**src/rtl/multicycle_control_pkg.sv**
```systemverilog
// Shared definitions for the multi-cycle MIPS controller: opcodes, ALU
// operation codes, state codes and the opcode decode helpers.
package control_pkg;

    localparam logic [5:0] OP_RTYPE = 6'd0;
    localparam logic [5:0] OP_J     = 6'd2;
    localparam logic [5:0] OP_JAL   = 6'd3;
    localparam logic [5:0] OP_BEQ   = 6'd4;
    localparam logic [5:0] OP_BNE   = 6'd5;
    localparam logic [5:0] OP_ADDI  = 6'd8;
    localparam logic [5:0] OP_ADDIU = 6'd9;
    localparam logic [5:0] OP_SLTI  = 6'd10;
    localparam logic [5:0] OP_SLTIU = 6'd11;
    localparam logic [5:0] OP_ANDI  = 6'd12;
    localparam logic [5:0] OP_ORI   = 6'd13;
    localparam logic [5:0] OP_LUI   = 6'd15;
    localparam logic [5:0] OP_LW    = 6'd35;
    localparam logic [5:0] OP_SW    = 6'd43;

    typedef enum logic [3:0] {
        ALU_ADD     = 4'd0,
        ALU_SUB     = 4'd1,
        ALU_FUNCT   = 4'd2,
        ALU_IMM_ADD = 4'd3,
        ALU_SLT_IMM = 4'd4,
        ALU_AND     = 4'd5,
        ALU_OR      = 4'd6,
        ALU_LUI     = 4'd7
    } aluOpT;

    typedef enum logic [3:0] {
        IDLE   = 4'd0,
        FETCH  = 4'd1,
        DECODE = 4'd2,
        EXEC_R = 4'd3,
        EXEC_I = 4'd4,
        ADDR   = 4'd5,
        MEM_RD = 4'd6,
        MEM_WR = 4'd7,
        WB_R   = 4'd8,
        WB_I   = 4'd9,
        WB_MEM = 4'd10,
        BRANCH = 4'd11,
        JUMP   = 4'd12,
        JAL    = 4'd13
    } stateT;

    // State following DECODE; unsupported opcodes fall back to FETCH.
    function automatic stateT decodeNext(input logic [5:0] op);
        case (op)
            OP_RTYPE:                 return EXEC_R;
            OP_J:                     return JUMP;
            OP_JAL:                   return JAL;
            OP_BEQ, OP_BNE:           return BRANCH;
            OP_ADDI, OP_ADDIU, OP_SLTI, OP_SLTIU,
            OP_ANDI, OP_ORI, OP_LUI:  return EXEC_I;
            OP_LW, OP_SW:             return ADDR;
            default:                  return FETCH;
        endcase
    endfunction

    // ALU operation for the immediate-arithmetic group.
    function automatic aluOpT immAluOp(input logic [5:0] op);
        case (op)
            OP_SLTI, OP_SLTIU: return ALU_SLT_IMM;
            OP_ANDI:           return ALU_AND;
            OP_ORI:            return ALU_OR;
            OP_LUI:            return ALU_LUI;
            default:           return ALU_IMM_ADD;
        endcase
    endfunction

    // Logical immediates and addiu take a zero-extended immediate.
    function automatic logic immSignExt(input logic [5:0] op);
        return !(op == OP_ADDIU || op == OP_ANDI || op == OP_ORI);
    endfunction

endpackage

```
**src/rtl/multicycle_control_if.sv**
```systemverilog
// Controller <-> datapath bundle: IR opcode and memory handshake in,
// every mux select / write strobe out. master = controller side.
interface multicycle_control_if;
    logic [5:0] OpCode;
    logic       MemReady;
    logic       PCWrite;
    logic       PCWriteCond;
    logic       IorD;
    logic       IRWrite;
    logic       MemRead;
    logic       MemWrite;
    logic       MemtoReg;
    logic       RegDst;
    logic       RegWrite;
    logic       ALUSrcA;
    logic [1:0] ALUSrcB;
    logic [3:0] ALUOp;
    logic [1:0] PCSource;
    logic       selectRaWire;
    logic       zeroImm;
    logic       extendType;
    logic       bneSelect;
    logic       IllegalOp;
    logic       BusError;
    logic [3:0] State;

    modport master (
        input  OpCode, MemReady,
        output PCWrite, PCWriteCond, IorD, IRWrite, MemRead, MemWrite,
               MemtoReg, RegDst, RegWrite, ALUSrcA, ALUSrcB, ALUOp,
               PCSource, selectRaWire, zeroImm, extendType, bneSelect,
               IllegalOp, BusError, State
    );

    modport slave (
        output OpCode, MemReady,
        input  PCWrite, PCWriteCond, IorD, IRWrite, MemRead, MemWrite,
               MemtoReg, RegDst, RegWrite, ALUSrcA, ALUSrcB, ALUOp,
               PCSource, selectRaWire, zeroImm, extendType, bneSelect,
               IllegalOp, BusError, State
    );
endinterface

```
**src/rtl/multicycle_control_timer.sv**
```systemverilog
// Memory wait-state watchdog. Only built when MEM_TIMEOUT_EN is defined.
// Counts consecutive MemReady=0 cycles in a waiting state; any cycle that
// is not a wait (ready, or a non-memory state) restarts the count, so the
// count is always zero on entry to FETCH/MEM_RD/MEM_WR.
`ifdef MEM_TIMEOUT_EN
module mem_wait_timer #(
    parameter int LIMIT = 15
) (
    input  logic clock,
    input  logic reset_n,
    input  logic waitCycle,
    output logic expired,
    output logic busError
);
    logic [3:0] waitCnt;

    // Fires on the LIMIT-th stalled cycle; a ready on that cycle never fires.
    assign expired = waitCycle && (waitCnt == 4'(LIMIT - 1));

    // Stall counter, restarted by any non-wait cycle or by the abort itself.
    always_ff @(posedge clock or negedge reset_n) begin
        if (!reset_n)                 waitCnt <= '0;
        else if (!waitCycle || expired) waitCnt <= '0;
        else                          waitCnt <= waitCnt + 4'd1;
    end

    // Sticky error flag, only cleared by reset.
    always_ff @(posedge clock or negedge reset_n) begin
        if (!reset_n)     busError <= 1'b0;
        else if (expired) busError <= 1'b1;
    end
endmodule
`endif

```
**src/rtl/multicycle_control.sv**
```systemverilog
// Multi-cycle MIPS control FSM: fetch/decode/execute/memory/writeback.
// Outputs are decoded from the state register; IRWrite/PCWrite in FETCH
// follow MemReady directly. Define MEM_TIMEOUT_EN to add a memory wait
// watchdog that aborts a stalled access and raises a sticky BusError.
module multicycle_control
    import control_pkg::*;
#(
    parameter int MEM_TIMEOUT = 15
) (
    input  logic                clock,
    input  logic                reset_n,
    multicycle_control_if.master bus
);
    stateT state;
    aluOpT aluOp;
    logic  timeoutHit;

    // The wait counter is 4 bits wide, so the limit must fit in it.
    if (MEM_TIMEOUT < 1 || MEM_TIMEOUT > 15) begin : gBadTimeout
        $error("MEM_TIMEOUT must be in 1..15");
    end

`ifdef MEM_TIMEOUT_EN
    logic waitCycle;
    logic busErr;

    assign waitCycle = (state == FETCH || state == MEM_RD || state == MEM_WR)
                       && !bus.MemReady;

    mem_wait_timer #(.LIMIT(MEM_TIMEOUT)) uTimer (
        .clock    (clock),
        .reset_n  (reset_n),
        .waitCycle(waitCycle),
        .expired  (timeoutHit),
        .busError (busErr)
    );

    assign bus.BusError = busErr;
`else
    assign timeoutHit   = 1'b0;
    assign bus.BusError = 1'b0;
`endif

    // State sequencing; a memory ready always beats a same-cycle timeout.
    always_ff @(posedge clock or negedge reset_n) begin
        if (!reset_n) begin
            state <= IDLE;
        end else begin
            case (state)
                IDLE:   state <= FETCH;
                FETCH:  if (bus.MemReady)   state <= DECODE;
                        else if (timeoutHit) state <= IDLE;
                DECODE: state <= decodeNext(bus.OpCode);
                EXEC_R: state <= WB_R;
                WB_R:   state <= FETCH;
                EXEC_I: state <= WB_I;
                WB_I:   state <= FETCH;
                ADDR:   state <= (bus.OpCode == OP_LW) ? MEM_RD : MEM_WR;
                MEM_RD: if (bus.MemReady)   state <= WB_MEM;
                        else if (timeoutHit) state <= FETCH;
                WB_MEM: state <= FETCH;
                MEM_WR: if (bus.MemReady || timeoutHit) state <= FETCH;
                BRANCH: state <= FETCH;
                JUMP:   state <= FETCH;
                JAL:    state <= FETCH;
                default: state <= IDLE;
            endcase
        end
    end

    // Per-state datapath controls; everything idles at 0 except sign extend.
    always_comb begin
        bus.PCWrite      = 1'b0;
        bus.PCWriteCond  = 1'b0;
        bus.IorD         = 1'b0;
        bus.IRWrite      = 1'b0;
        bus.MemRead      = 1'b0;
        bus.MemWrite     = 1'b0;
        bus.MemtoReg     = 1'b0;
        bus.RegDst       = 1'b0;
        bus.RegWrite     = 1'b0;
        bus.ALUSrcA      = 1'b0;
        bus.ALUSrcB      = 2'd0;
        bus.PCSource     = 2'd0;
        bus.selectRaWire = 1'b0;
        bus.zeroImm      = 1'b0;
        bus.extendType   = 1'b1;
        bus.bneSelect    = 1'b0;
        bus.IllegalOp    = 1'b0;
        aluOp            = ALU_ADD;
        case (state)
            FETCH: begin
                // PC+4 computed every cycle; commit only once the word lands.
                bus.MemRead = 1'b1;
                bus.ALUSrcB = 2'd1;
                bus.IRWrite = bus.MemReady;
                bus.PCWrite = bus.MemReady;
            end
            DECODE: begin
                // Speculative branch target into ALUOut.
                bus.ALUSrcB   = 2'd3;
                bus.IllegalOp = (decodeNext(bus.OpCode) == FETCH);
            end
            EXEC_R: begin
                bus.ALUSrcA = 1'b1;
                aluOp       = ALU_FUNCT;
            end
            WB_R: begin
                bus.RegDst   = 1'b1;
                bus.RegWrite = 1'b1;
            end
            EXEC_I: begin
                bus.ALUSrcA    = 1'b1;
                bus.ALUSrcB    = 2'd2;
                aluOp          = immAluOp(bus.OpCode);
                bus.extendType = immSignExt(bus.OpCode);
            end
            WB_I: begin
                bus.RegWrite = 1'b1;
                aluOp        = immAluOp(bus.OpCode);
            end
            ADDR: begin
                bus.ALUSrcA = 1'b1;
                bus.ALUSrcB = 2'd2;
            end
            MEM_RD: begin
                bus.MemRead = 1'b1;
                bus.IorD    = 1'b1;
            end
            WB_MEM: begin
                bus.MemtoReg = 1'b1;
                bus.RegWrite = 1'b1;
            end
            MEM_WR: begin
                bus.MemWrite = 1'b1;
                bus.IorD     = 1'b1;
            end
            BRANCH: begin
                bus.ALUSrcA     = 1'b1;
                aluOp           = ALU_SUB;
                bus.PCWriteCond = 1'b1;
                bus.PCSource    = 2'd1;
                bus.bneSelect   = (bus.OpCode == OP_BNE);
            end
            JUMP: begin
                bus.PCWrite  = 1'b1;
                bus.PCSource = 2'd2;
            end
            JAL: begin
                // Jump while PC (already +4) + 0 is written to $31.
                bus.PCWrite      = 1'b1;
                bus.PCSource     = 2'd2;
                bus.RegWrite     = 1'b1;
                bus.selectRaWire = 1'b1;
                bus.zeroImm      = 1'b1;
                bus.ALUSrcB      = 2'd2;
                aluOp            = ALU_IMM_ADD;
            end
            default: ;
        endcase
    end

    assign bus.ALUOp = aluOp;
    assign bus.State = state;

endmodule

```
**src/flat_wrapper.sv**
```systemverilog
// flat-port wrapper written by rule: the top's interface ports become plain ports
module multicycle_control_flat import control_pkg::*;
#(
    parameter int MEM_TIMEOUT = 15
)
  (clock, reset_n, bus_OpCode, bus_MemReady, bus_PCWrite, bus_PCWriteCond, bus_IorD, bus_IRWrite, bus_MemRead, bus_MemWrite, bus_MemtoReg, bus_RegDst, bus_RegWrite, bus_ALUSrcA, bus_ALUSrcB, bus_ALUOp, bus_PCSource, bus_selectRaWire, bus_zeroImm, bus_extendType, bus_bneSelect, bus_IllegalOp, bus_BusError, bus_State);
  multicycle_control_if bus_i ();
  input  logic clock;
  input  logic reset_n;
  input wire logic [$bits(bus_i.OpCode)-1:0] bus_OpCode;
  input wire logic [$bits(bus_i.MemReady)-1:0] bus_MemReady;
  output wire logic [$bits(bus_i.PCWrite)-1:0] bus_PCWrite;
  output wire logic [$bits(bus_i.PCWriteCond)-1:0] bus_PCWriteCond;
  output wire logic [$bits(bus_i.IorD)-1:0] bus_IorD;
  output wire logic [$bits(bus_i.IRWrite)-1:0] bus_IRWrite;
  output wire logic [$bits(bus_i.MemRead)-1:0] bus_MemRead;
  output wire logic [$bits(bus_i.MemWrite)-1:0] bus_MemWrite;
  output wire logic [$bits(bus_i.MemtoReg)-1:0] bus_MemtoReg;
  output wire logic [$bits(bus_i.RegDst)-1:0] bus_RegDst;
  output wire logic [$bits(bus_i.RegWrite)-1:0] bus_RegWrite;
  output wire logic [$bits(bus_i.ALUSrcA)-1:0] bus_ALUSrcA;
  output wire logic [$bits(bus_i.ALUSrcB)-1:0] bus_ALUSrcB;
  output wire logic [$bits(bus_i.ALUOp)-1:0] bus_ALUOp;
  output wire logic [$bits(bus_i.PCSource)-1:0] bus_PCSource;
  output wire logic [$bits(bus_i.selectRaWire)-1:0] bus_selectRaWire;
  output wire logic [$bits(bus_i.zeroImm)-1:0] bus_zeroImm;
  output wire logic [$bits(bus_i.extendType)-1:0] bus_extendType;
  output wire logic [$bits(bus_i.bneSelect)-1:0] bus_bneSelect;
  output wire logic [$bits(bus_i.IllegalOp)-1:0] bus_IllegalOp;
  output wire logic [$bits(bus_i.BusError)-1:0] bus_BusError;
  output wire logic [$bits(bus_i.State)-1:0] bus_State;
  assign bus_i.OpCode = bus_OpCode;
  assign bus_i.MemReady = bus_MemReady;
  assign bus_PCWrite = bus_i.PCWrite;
  assign bus_PCWriteCond = bus_i.PCWriteCond;
  assign bus_IorD = bus_i.IorD;
  assign bus_IRWrite = bus_i.IRWrite;
  assign bus_MemRead = bus_i.MemRead;
  assign bus_MemWrite = bus_i.MemWrite;
  assign bus_MemtoReg = bus_i.MemtoReg;
  assign bus_RegDst = bus_i.RegDst;
  assign bus_RegWrite = bus_i.RegWrite;
  assign bus_ALUSrcA = bus_i.ALUSrcA;
  assign bus_ALUSrcB = bus_i.ALUSrcB;
  assign bus_ALUOp = bus_i.ALUOp;
  assign bus_PCSource = bus_i.PCSource;
  assign bus_selectRaWire = bus_i.selectRaWire;
  assign bus_zeroImm = bus_i.zeroImm;
  assign bus_extendType = bus_i.extendType;
  assign bus_bneSelect = bus_i.bneSelect;
  assign bus_IllegalOp = bus_i.IllegalOp;
  assign bus_BusError = bus_i.BusError;
  assign bus_State = bus_i.State;
  multicycle_control #(.MEM_TIMEOUT(MEM_TIMEOUT)) u_core (.clock(clock), .reset_n(reset_n), .bus(bus_i));
endmodule
```
**config.mk**
```make
export PLATFORM = ihp-sg13g2
export DESIGN_NAME = multicycle_control_flat
export DESIGN_NICKNAME = d
export VERILOG_FILES = /design/src/rtl/multicycle_control_pkg.sv /design/src/rtl/multicycle_control_if.sv /design/src/rtl/multicycle_control_timer.sv /design/src/rtl/multicycle_control.sv /design/src/flat_wrapper.sv
export SDC_FILE = /design/constraint.sdc
export NUM_CORES = 1
export LEC_CHECK = 0
export BUFFER_PORTS_ARGS = -buffer_cell sg13g2_buf_4
export CAP_MARGIN = 5
export CORE_AREA = 35 35 98 101
export DETAILED_ROUTE_END_ITERATION = 8
export DIE_AREA = 0 0 133 136
export PLACE_DENSITY = 0.63
export SYNTH_ARGS = -nofsm -noshare
export SYNTH_HDL_FRONTEND = slang
export SYNTH_SLANG_ARGS = --single-unit
```
**constraint.sdc**
```tcl
create_clock -name clock -period 1 [get_ports clock]
set_input_delay 0.05 -clock clock [delete_from_list [all_inputs] [get_ports clock]]
set_output_delay 0.05 -clock clock [all_outputs]
set_load 0.1 [all_outputs]
```
After elaboration in Yosys (flattened, before gate mapping)
Memory sizes are Yosys's and may differ from the RTL's.
Index checks and enable logic that the tools add are counted.
{ "word_totals": {"ff_bits": 4, "rom_bits": 512, "in_bits": 9, "mem_count": 2} }
{ "classes": {"eq_ne": 25, "mux": 24, "n_reduce_logical": 14} }
{ "memory_table": {"columns": ["name", "depth", "word_bits", "read_ports", "rd_clocked_by_memory_dff", "write_ports", "line", "source"], "rows": [
  ["(no name shown)", 64, 4, 1, 0, 0, "multicycle_control_pkg.sv:50", "case (op)"],
  ["(no name shown)", 64, 4, 1, 0, 0, "multicycle_control_pkg.sv:50", null]
]} }
{ "ops": {"columns": ["cell", "count"], "rows": [
  ["$eq A6 B4 Y1 const B", 6],
  ["$pmux W4 S8", 1],
  ["$eq A4 B4 Y1 const B", 6],
  ["$eq A4 B3 Y1 const B", 4],
  ["$mux W4", 4],
  ["$pmux W4 S4", 1],
  ["$mux W1", 14],
  ["$pmux W3 S4", 1],
  ["$reduce_or A2 Y1", 5],
  ["$eq A4 B1 Y1 const B", 2],
  ["$eq A4 B2 Y1 const B", 2],
  ["$reduce_or A4 Y1", 2],
  ["$reduce_or A7 Y1", 1],
  ["$eq A6 B3 Y1 const B", 1],
  ["$eq A6 B6 Y1 const B", 1],
  ["$ne A2 B2 Y1 const B", 3],
  ["$pmux W2 S3", 1],
  ["$logic_not A4 Y1", 1],
  ["$pmux W2 S2", 1],
  ["$reduce_and A3 Y1", 1],
  ["$reduce_or A3 Y1", 1],
  ["$logic_or A1 B1 Y1", 2],
  ["$pmux W1 S2", 1],
  ["$logic_not A1 Y1", 1]
]} }

Longest topological paths before layout
Gate-level depths: netlist (run 1).
{ "depth": {"depth_word": 5, "ltp_mapped": 6, "ltp_nobuf": 5} }

Least setup slack after synthesis (run 1)
Ideal clock, no wire load.
{ "synth_path": {"path_kind": "register to output", "startpoint": "register u_core.state[0], in the netlist u_core.bus.State[0]", "endpoint": "output port bus_ALUOp[2]", "t_arrival_ps": 2146, "required_ps": 950, "setup_slack_ps": -1196, "path_stages_with_launch": 5, "n_path_buf": 2, "cell_sequence": "dfrbpq_1 > buf_8 > buf_1 > a21oi_1 > nor4_1"} }
{ "synth_via": {"elab_chain_cells": 3, "word_cells_on_any_way": 7, "cone_classes": "eq/ne (5); mux (1); reduce/logical (1)"} }
{ "synth_lines": {"columns": ["item", "line", "source"], "rows": [
  ["start: declaration", "multicycle_control.sv:14", "stateT state;"],
  ["start signal: assignment", "multicycle_control.sv:53", "DECODE: state <= decodeNext(bus.OpCode);"],
  ["start signal: assignment", "multicycle_control.sv:58", "ADDR: state <= (bus.OpCode == OP_LW) ? MEM_RD : MEM_WR;"],
  ["$eq A4 B3 Y1 / $eq A4 B4 Y1 (equally long branches)", null, null],
  ["$reduce_or A2 Y1 (no line)", null, null],
  ["$pmux W4 S4 *", "multicycle_control.sv:91", "case (state)"],
  ["end: declaration", "flat_wrapper.sv:23", "output wire logic [$bits(bus_i.ALUOp)-1:0] bus_ALUOp;"]
]} }
Every way passes the cells marked *; elsewhere a longest branch is shown, timed or not.

Worst setup path in the final report (run 1)
{ "layout_path": {"startpoint": "register u_core.state[0], in the netlist u_core.bus.State[0]", "endpoint": "output port bus_ALUOp[0]"} }
The elaborated chain is that of the path after synthesis.

==> impl_metrics.py, run 1 <==
metrics = {
    "placed_design": {
        "post-place-ws_ns": 0.0438,
        "port_buffers": 34,
        "post_dp_cell_area_mm2": 0.00181,
        "dp_hpwl_mm": 3.65,
        "gp_congestion": 0.514,
        "dpl.cell_count": 153,
    },
    "timing": {
        "finalClockSkew_ns": 0.00424,
        "drv_fanout": 0,
        "fmax_mhz": 907,
        "finalCritPeriodShare_pct": 110,
        "worstMarginPinSlew_ns": 0.220,
        "rsz0062_at_grt": "yes",
        "hold_violations": 0,
        "fin_hold_ws_ns": 0.0927,
        "drv_slew": 0,
        "worst_slack_ns": -0.103,
        "slew_headroom_pct": 91.2,
        "finalSetupViolCount": 7,
        "fin_crit_ns": 1.10,
    },
    "worst_setup_path": {
        "critical_path.slowest_cell": "dfrbpq_2",
        "end_kind": "output pin",
        "cp_data_arrival_time_ns": 1.05,
        "max_stage_delay_ns": 0.20,
        "critPathRequiredTime_ns": 0.95,
        "startpoint": "u_core.bus.State[0]",
        "reg2reg_from": "u_core.bus.State[1]",
        "path_max_fanout": 4,
        "path_class": "flop to output pin",
        "reg2reg_slack_ns": 0.13,
        "path_cells": "nor2b_2 > and3_2 > nor3_2 > o21ai_1 > buf_8",
        "worst_setup_path_start_kind": "flop",
    },
    "global_routing": {
        "antenna_found_initial": 0,
        "use_metal4_pct": 0,
        "track_usage_pct": 3.17,
        "grt_start_max_net_pins": 9,
        "grt.metal2_usage_pct": 8.29,
        "gr-usage-metal3_pct": 4.79,
        "grt_pass1_vias": 941,
        "grt_pass1_wl_mm": 6.25,
        "globalRouteOverflowTotal": 0,
        "busiest_layer": "Metal2",
    },
    "power": {
        "seqPwrFrac_pct": 11.3,
        "intPower_mw": 1.49,
        "power_density_mw_per_mm2": 1480,
        "irDropWorstVdd_mv": 10.9,
        "swShare_pct": 55.9,
        "clkPwrFrac_pct": 3.1,
        "combPwrFrac_pct": 85.6,
        "power_leakage_nw": 122,
        "p_total_mw": 3.37,
        "power_switching_mw": 1.89,
    },
    "route": {
        "vias_per_cell": 5.40,
        "dr.pass1.iters": 4,
        "ant_nets": 0,
        "wl_per_cell_um": 26.4,
        "drc": 0,
        "drt_iter0_markers": 60,
        "vias": 924,
        "finalWirelength_mm": 4.52,
    },
    "cells_and_area": {
        "final_area_mm2": 0.00228,
        "drive_gt1_share_pct": 50.3,
        "instances_no_fill": 171,
        "area_delta_synth_final_pct": 95.6,
        "largest_register_ffs": 4,
        "diodes": 0,
        "final_net_count": 182,
        "final_cell_mix": "buf_1 (24), buf_8 (20), buf_4 (17)",
        "final_common_cell": "buf_1",
    },
    "clock_tree": {
        "htree_levels": 1,
        "clkTransAtPathRegs_ns": 0.03,
        "cts_tree": "done",
        "cts.hold.buffers_added": 0,
        "clk_path_buf_depth": 2,
        "cts_buffers": 3,
        "clock_latency_ns": 0.14,
        "clock_sinks": 4,
        "cts_root_buffer": "buf_2",
    },
    "synthesis": {
        "yosysSeqAreaShare_pct": 16.8,
        "synth_seq_cells": 4,
        "synth_area_per_cell_um2": 10.8,
        "synth_top_flop_cell": "dfrbpq_1",
        "syn_inst": 108,
        "yosysWarningCount": 1,
        "syn_area_mm2": 0.00116,
        "synth_cell_types": 29,
    },
    "floorplan": {
        "n_tap_cell": 0,
        "dieArea_mm2": 0.0181,
        "core_mm2": 0.00380,
        "ios": 37,
        "rows": 16,
        "die-width_um": 133,
        "dieHeight_um": 136,
        "initial_core_util_pct": 30.6,
    },
    "run_status": {
        "status": "finished with violations",
        "violations": "negative setup slack",
    },
    "job": {
        "drv_cap": 0,
    },
    "min_path": {
        "hold_path_class": "input pin to async pin",
    },
}
## path summary, 6_finish.rpt
check                                      endpoint  cells after the start
worst max-delay path                   bus_ALUOp[0]                      5
worst min-delay path            u_core.bus.State[0]                      1
worst max register to register  u_core.bus.State[0]                      6
worst min register to register  u_core.bus.State[1]                      2
max in group asynchronous       u_core.bus.State[3]                      1
min in group clock              u_core.bus.State[2]                      3
## repair_timing
item,4_1_cts,5_1_grt
setup buffers,12,7
pin swaps,7,8
gates resized for setup,27,19
endpoints found under the setup margin,10,18
## kinds of logic after synthesis
| group | share of synthesized area, % |
|---|---|
| AND/OR/NAND/NOR | 50.2 |
| buffers and inverters | 11.1 |
| flip-flops | 16.8 |
| other | 0.623 |
| AO/OA/AOI/OAI | 18.5 |
| XOR/XNOR | 1.25 |
| multiplexers | 1.56 |
## critical path: cells and delay by family, from the launching register on
family	cells	cell delay, ns
flip-flops	1	0.20
buffers and inverters	1	0.16
AO/OA/AOI/OAI	1	0.18
AND/OR/NAND/NOR	3	0.36
## synthesized netlist by cell type, types with 3 or more instances
library cell | number | area (um^2)
nor2_1 | 11 | 79.8
a21oi_1 | 10 | 90.7
o21ai_1 | 10 | 90.7
nand2b_1 | 9 | 81.6
nor2b_1 | 8 | 72.6
inv_1 | 7 | 38.1
nor3_1 | 7 | 63.5
buf_1 | 6 | 43.5
nand2_1 | 5 | 36.3
dfrbpq_1 | 4 | 196
or2_1 | 4 | 36.3
and2_1 | 3 | 27.2
and3_1 | 3 | 38.1
nand3_1 | 3 | 27.2
## layout make-up
cell class                 instances  area [um^2]
sequential                         4          203
fill                             205         1520
clock buffer                       3         27.2
timing repair buffer              68         1030
multi-input combinational         87          945
tie                                2         14.5
inverter                           7         59.9
## through the flow
stage	TNS, ns	utilization, %
floorplan	-4.77	-
global placement	0	47.5
detailed placement	0	47.5
CTS	-0.158	55.3
global route	-0.815	59.9
finish	-0.378	59.9
## power by group through the flow
stage                     combinational (mW)  sequential, mW  clock [mW]
after floorplan                         1.52           0.581           0
after global placement                  2.31           0.390           0
after detailed placement                2.32           0.392           0
after CTS                               2.68           0.376       0.104
after global routing                    3.02           0.389       0.111
final                                   2.89           0.382       0.103
## layer usage
metal | wire length [um] | vias to the layer above
Metal5 | 0 | -
Metal1 | - | 489
Metal2 | 2410 | 420
Metal3 | 1990 | 15
Metal4 | 109 | 0
Note: power is estimated with default switching activity, not from simulation.
==> run 2: changes to the inputs <==
Settings changed: PLACE_DENSITY 0.63 to 0.65, SYNTH_HIERARCHICAL from default to 1.
==> impl_metrics.py, run 2 <==
metrics = {
    "timing": {
        "fin_crit_ns": 1.01,
        "setup-tns-final_ns": -0.00879,
        "drv_fanout": 0,
        "slew_headroom_pct": 89.3,
        "drv_slew": 0,
        "finalCritPeriodShare_pct": 101,
        "worstMarginPinSlew_ns": 0.269,
        "finalSetupViolCount": 2,
        "fin_hold_ws_ns": 0.105,
        "hold_violations": 0,
        "finalClockSkew_ns": 0.000107,
        "fmax_mhz": 995,
        "worst_slack_ns": -0.00533,
        "rsz0062_at_grt": "yes",
    },
    "route": {
        "ant_nets": 0,
        "dr.pass1.iters": 4,
        "vias_per_cell": 5.75,
        "wl_per_cell_um": 26.5,
        "finalWirelength_mm": 4.48,
        "route.metal4.wl_um": 41,
        "drc": 0,
        "vias": 971,
        "wl_metal3_mm": 2.04,
        "wl_metal2_mm": 2.40,
        "drt_iter0_markers": 60,
    },
    "synthesis": {
        "yosysSeqAreaShare_pct": 16.0,
        "synth_top_flop_cell": "dfrbpq_1",
        "synth_seq_cells": 4,
        "syn_inst": 114,
        "yosysWarningCount": 4,
        "syn_area_mm2": 0.00123,
        "synth_area_per_cell_um2": 10.8,
        "yosysTopAreaCellShare_pct": 16.0,
        "synth_cell_types": 31,
        "synth_most_common_cell": "nor2_1",
        "synth_top_area_cell": "dfrbpq_1",
        "ys_top_cells_by_count": "nor2_1 (19), a21oi_1 (11), o21ai_1 (11)",
        "synthTopCellsByArea": "dfrbpq_1 (16%), nor2_1 (11%), a21oi_1 (8.1%)",
    },
    "clock_tree": {
        "clock_sinks": 4,
        "cts.hold.buffers_added": 0,
        "clk_path_buf_depth": 2,
        "cts_buffers": 3,
        "clkTransAtPathRegs_ns": 0.03,
        "cts_root_buffer": "buf_2",
        "clock_latency_ns": 0.13,
        "htree_levels": 1,
        "cts_tree": "done",
    },
    "power": {
        "irDropWorstVdd_mv": 15.4,
        "power_density_mw_per_mm2": 1490,
        "power_leakage_nw": 125,
    },
    "floorplan": {
        "n_tap_cell": 0,
        "die-width_um": 133,
        "initial_core_util_pct": 32.3,
        "rows": 16,
        "core_mm2": 0.00380,
        "dieHeight_um": 136,
        "dieArea_mm2": 0.0181,
        "ios": 37,
    },
    "cells_and_area": {
        "largest_register_ffs": 4,
        "final_cell_mix": "buf_4 (26), buf_1 (19), buf_8 (11), o21ai_1 (11), nor2_2 (10)",
        "final_common_cell": "buf_4",
        "drive_gt1_share_pct": 45.0,
        "diodes": 0,
        "area_delta_synth_final_pct": 68.7,
        "final_net_count": 180,
    },
    "worst_setup_path": {
        "cp_data_arrival_time_ns": 0.96,
        "startpoint": "u_core/bus.State[2]",
        "worst_setup_path_start_kind": "flop",
        "max_stage_delay_ns": 0.21,
        "reg2reg_slack_ns": 0.11,
        "r2r-end": "u_core/bus.State[2]",
        "path_max_fanout": 6,
        "cp_top_family": "simple AND/OR/NAND/NOR gates",
        "reg2reg_from": "u_core/bus.State[0]",
        "reg2regPathDepth": 5,
        "critPathRequiredTime_ns": 0.95,
        "end_kind": "output pin",
        "path_class": "flop to output pin",
        "path_cells": "nor2b_2 > buf_1 > nand4_1 > buf_8",
        "cp_num_buf_inv": 2,
        "critical_path.slowest_cell": "dfrbpq_2",
    },
    "run_status": {
        "status": "finished with violations",
        "violations": "negative setup slack",
    },
    "global_routing": {
        "grt_pass1_wl_mm": 6.44,
        "grt_start_max_net_pins": 9,
        "globalRouteOverflowTotal": 0,
        "track_usage_pct": 3.19,
        "antenna_found_initial": 0,
        "grt_pass1_vias": 968,
    },
    "min_path": {
        "hold_path_class": "input pin to async pin",
    },
    "placed_design": {
        "port_buffers": 34,
        "gp_congestion": 0.514,
        "dp_hpwl_mm": 3.76,
    },
    "job": {
        "drv_cap": 0,
    },
}
==> run 2: repair_timing <==
item | 4_1_cts | 5_1_grt
gates resized for setup | 13 | 8
pin swaps | 3 | 7
setup buffers | 2 | 6
setup endpoints to repair | 9 | 12
==> run 2: area by class of cell <==
type	instances	area [um^2]
Fill cell	233	1730
Multi-Input combinational cell	94	980
Timing Repair Buffer	60	811
Sequential cell	4	203
Inverter	6	36.3
Clock buffer	3	27.2
Tie cell	2	14.5
==> run 2: kinds of logic after synthesis <==
logic type | share of synthesized area (%)
mux | 2.95
flops | 16.0
compound gates | 22.6
xor+xnor | 1.18
other cells | 0.591
simple gates | 46.2
buf+inv | 10.5
==> run 2: per-layer routing <==
layer | share of wire, % | vias up | GRT usage (%)
Metal1 | - | 497 | -
Metal4 | 0.91 | 0 | 0
Metal5 | 0 | - | 0
Metal2 | 53 | 456 | 7.99
Metal3 | 46 | 18 | 5.10
==> run 2: metrics by stage <==
stage	worst slack (ns)	power [mW]	cell area (um^2)	std cells	utilization (%)
after global routing	-0.0737	3.24	2070	169	54.5
after floorplan	-0.597	2.14	1380	115	-
after detailed placement	0.0766	2.74	1860	158	48.9
after global placement	0.0794	2.73	1860	158	48.9
after CTS	-0.0324	3.01	1990	163	52.4
final	-0.00533	3.10	2070	169	54.5
==> run 2: report_power, final <==
group / switching, mW / total [mW] / internal (mW)
logic: 1.72 / 2.61 / 0.891
clock network: 0.0350 / 0.0934 / 0.0583
registers: 0.0696 / 0.390 / 0.320
==> run 2: worst max path at each step <==
stage	to	cells past startpoint
floorplan	bus_ALUOp[0]	4
global placement	u_core/bus.State[2]	5
detailed placement	bus_extendType	5
CTS	bus_extendType	5
global route	bus_IllegalOp	5
finish	bus_extendType	4
==> run 3: changes to the inputs <==
Settings changed: SETUP_SLACK_MARGIN from default to 0.02.
==> impl_metrics.py, run 3 (synthesis results as in run 2) <==
metrics = {
    "timing": {
        "worstMarginPinSlew_ns": 0.270,
        "rsz0062_at_grt": "yes",
        "fmax_mhz": 991,
        "worst_slack_ns": -0.00933,
        "fin_hold_ws_ns": 0.101,
        "setup-tns-final_ns": -0.0149,
        "slew_headroom_pct": 89.2,
        "finalSetupViolCount": 2,
        "finalClockSkew_ns": 0.000716,
        "drv_fanout": 0,
        "drv_slew": 0,
        "hold_violations": 0,
        "finalCritPeriodShare_pct": 101,
        "fin_crit_ns": 1.01,
    },
    "floorplan": {
        "n_tap_cell": 0,
        "ios": 37,
        "initial_core_util_pct": 32.3,
        "dieHeight_um": 136,
        "rows": 16,
        "dieArea_mm2": 0.0181,
        "core_mm2": 0.00380,
        "die-width_um": 133,
    },
    "clock_tree": {
        "htree_levels": 1,
        "cts_root_buffer": "buf_2",
        "clkTransAtPathRegs_ns": 0.03,
        "clk_path_buf_depth": 2,
        "cts_buffers": 3,
        "clock_sinks": 4,
        "clock_latency_ns": 0.14,
        "cts_tree": "done",
    },
    "worst_setup_path": {
        "reg2reg_from": "u_core/bus.State[3]",
        "path_max_fanout": 7,
        "worst_setup_path_start_kind": "flop",
        "critPathRequiredTime_ns": 0.95,
        "path_cells": "nand2b_1 > nor2_2 > o21ai_1 > a221oi_1 > buf_8",
        "reg2regPathDepth": 7,
        "startpoint": "u_core/bus.State[1]",
        "end_kind": "output pin",
        "critical_path.slowest_cell": "dfrbpq_2",
        "path_class": "flop to output pin",
        "max_stage_delay_ns": 0.23,
        "cp_top_family": "compound AO/OA/AOI/OAI gates",
        "cp_data_arrival_time_ns": 0.96,
        "crit_cells": 5,
        "cp_num_buf_inv": 1,
    },
    "cells_and_area": {
        "final_common_cell": "buf_1",
        "area_delta_synth_final_pct": 74.9,
        "final_cell_mix": "buf_1 (29), buf_4 (22), buf_8 (14)",
        "drive_gt1_share_pct": 42.4,
        "final_net_count": 188,
        "instances_no_fill": 177,
        "largest_register_ffs": 4,
        "diodes": 0,
    },
    "global_routing": {
        "grt_pass1_wl_mm": 6.57,
        "grt_start_max_net_pins": 9,
        "globalRouteOverflowTotal": 0,
        "antenna_found_initial": 0,
        "grt_pass1_vias": 1016,
        "track_usage_pct": 3.27,
    },
    "placed_design": {
        "gp_congestion": 0.515,
        "dp_hpwl_mm": 3.77,
        "dpl.cell_count": 158,
        "port_buffers": 34,
    },
    "route": {
        "ant_nets": 0,
        "dr.pass1.iters": 4,
        "finalWirelength_mm": 4.60,
        "wl_per_cell_um": 26.0,
        "vias_per_cell": 5.51,
        "vias": 976,
        "drt_iter0_markers": 57,
        "drc": 0,
    },
    "min_path": {
        "hold_path_class": "input pin to async pin",
    },
    "run_status": {
        "status": "finished with violations",
        "violations": "negative setup slack",
    },
    "power": {
        "power_density_mw_per_mm2": 1480,
        "irDropWorstVdd_mv": 14.0,
        "power_leakage_nw": 120,
    },
    "job": {
        "drv_cap": 0,
    },
}
==> run 3: layout make-up <==
| cell class | instances | area [um^2] |
|---|---|---|
| flip-flops and latches | 4 | 203 |
| fillers | 241 | 1650 |
| repair buffers | 68 | 887 |
| tie cells | 2 | 14.5 |
| inverters | 6 | 36.3 |
| clock buffers | 3 | 27.2 |
| multi-input cells | 94 | 980 |
==> run 3: metrics by stage <==
step	total power [mW]	utilization, %	area, um^2	setup slack [ns]
2_1_floorplan	2.16	-	1390	-0.597
3_3_place_gp	2.74	48.8	1860	0.0747
3_5_place_dp	2.75	48.8	1860	0.0711
4_1_cts	3.08	54.4	2070	0.00589
5_1_grt	3.32	56.5	2150	-0.0654
6_report	3.18	56.5	2150	-0.00933
==> run 3: timing repair <==
item / CTS / global route
hold buffers: 0 / 0
setup buffers: 12 / 4
pin swaps: 3 / 4
endpoints found under the setup margin: 16 / 15
resized for setup: 14 / 9
==> run 3: final timing paths <==
kind | slack, ns | to
min in group clock | 0.16 | u_core/bus.State[1]
worst min-delay path | 0.10 | u_core/bus.State[2]
worst max-delay path | -0.009 | bus_IllegalOp
worst min register to register | 0.44 | u_core/bus.State[3]
max in group asynchronous | 0.88 | u_core/bus.State[3]
worst max register to register | 0.09 | u_core/bus.State[0]
==> run 3: routing by layer <==
layer   up-vias  GRT usage, %  wire length, um
Metal5        -             0                0
Metal4        0             0               38
Metal3        9          5.12             2000
Metal2      454          8.34             2560
Metal1      513             -                -
==> run 3: power breakdown <==
| group | total, mW | internal [mW] | switching (mW) |
|---|---|---|---|
| Combinational | 2.69 | 0.956 | 1.74 |
| Sequential | 0.391 | 0.320 | 0.0707 |
| Clock | 0.0973 | 0.0584 | 0.0388 |
| Total | 3.18 | 1.33 | 1.85 |
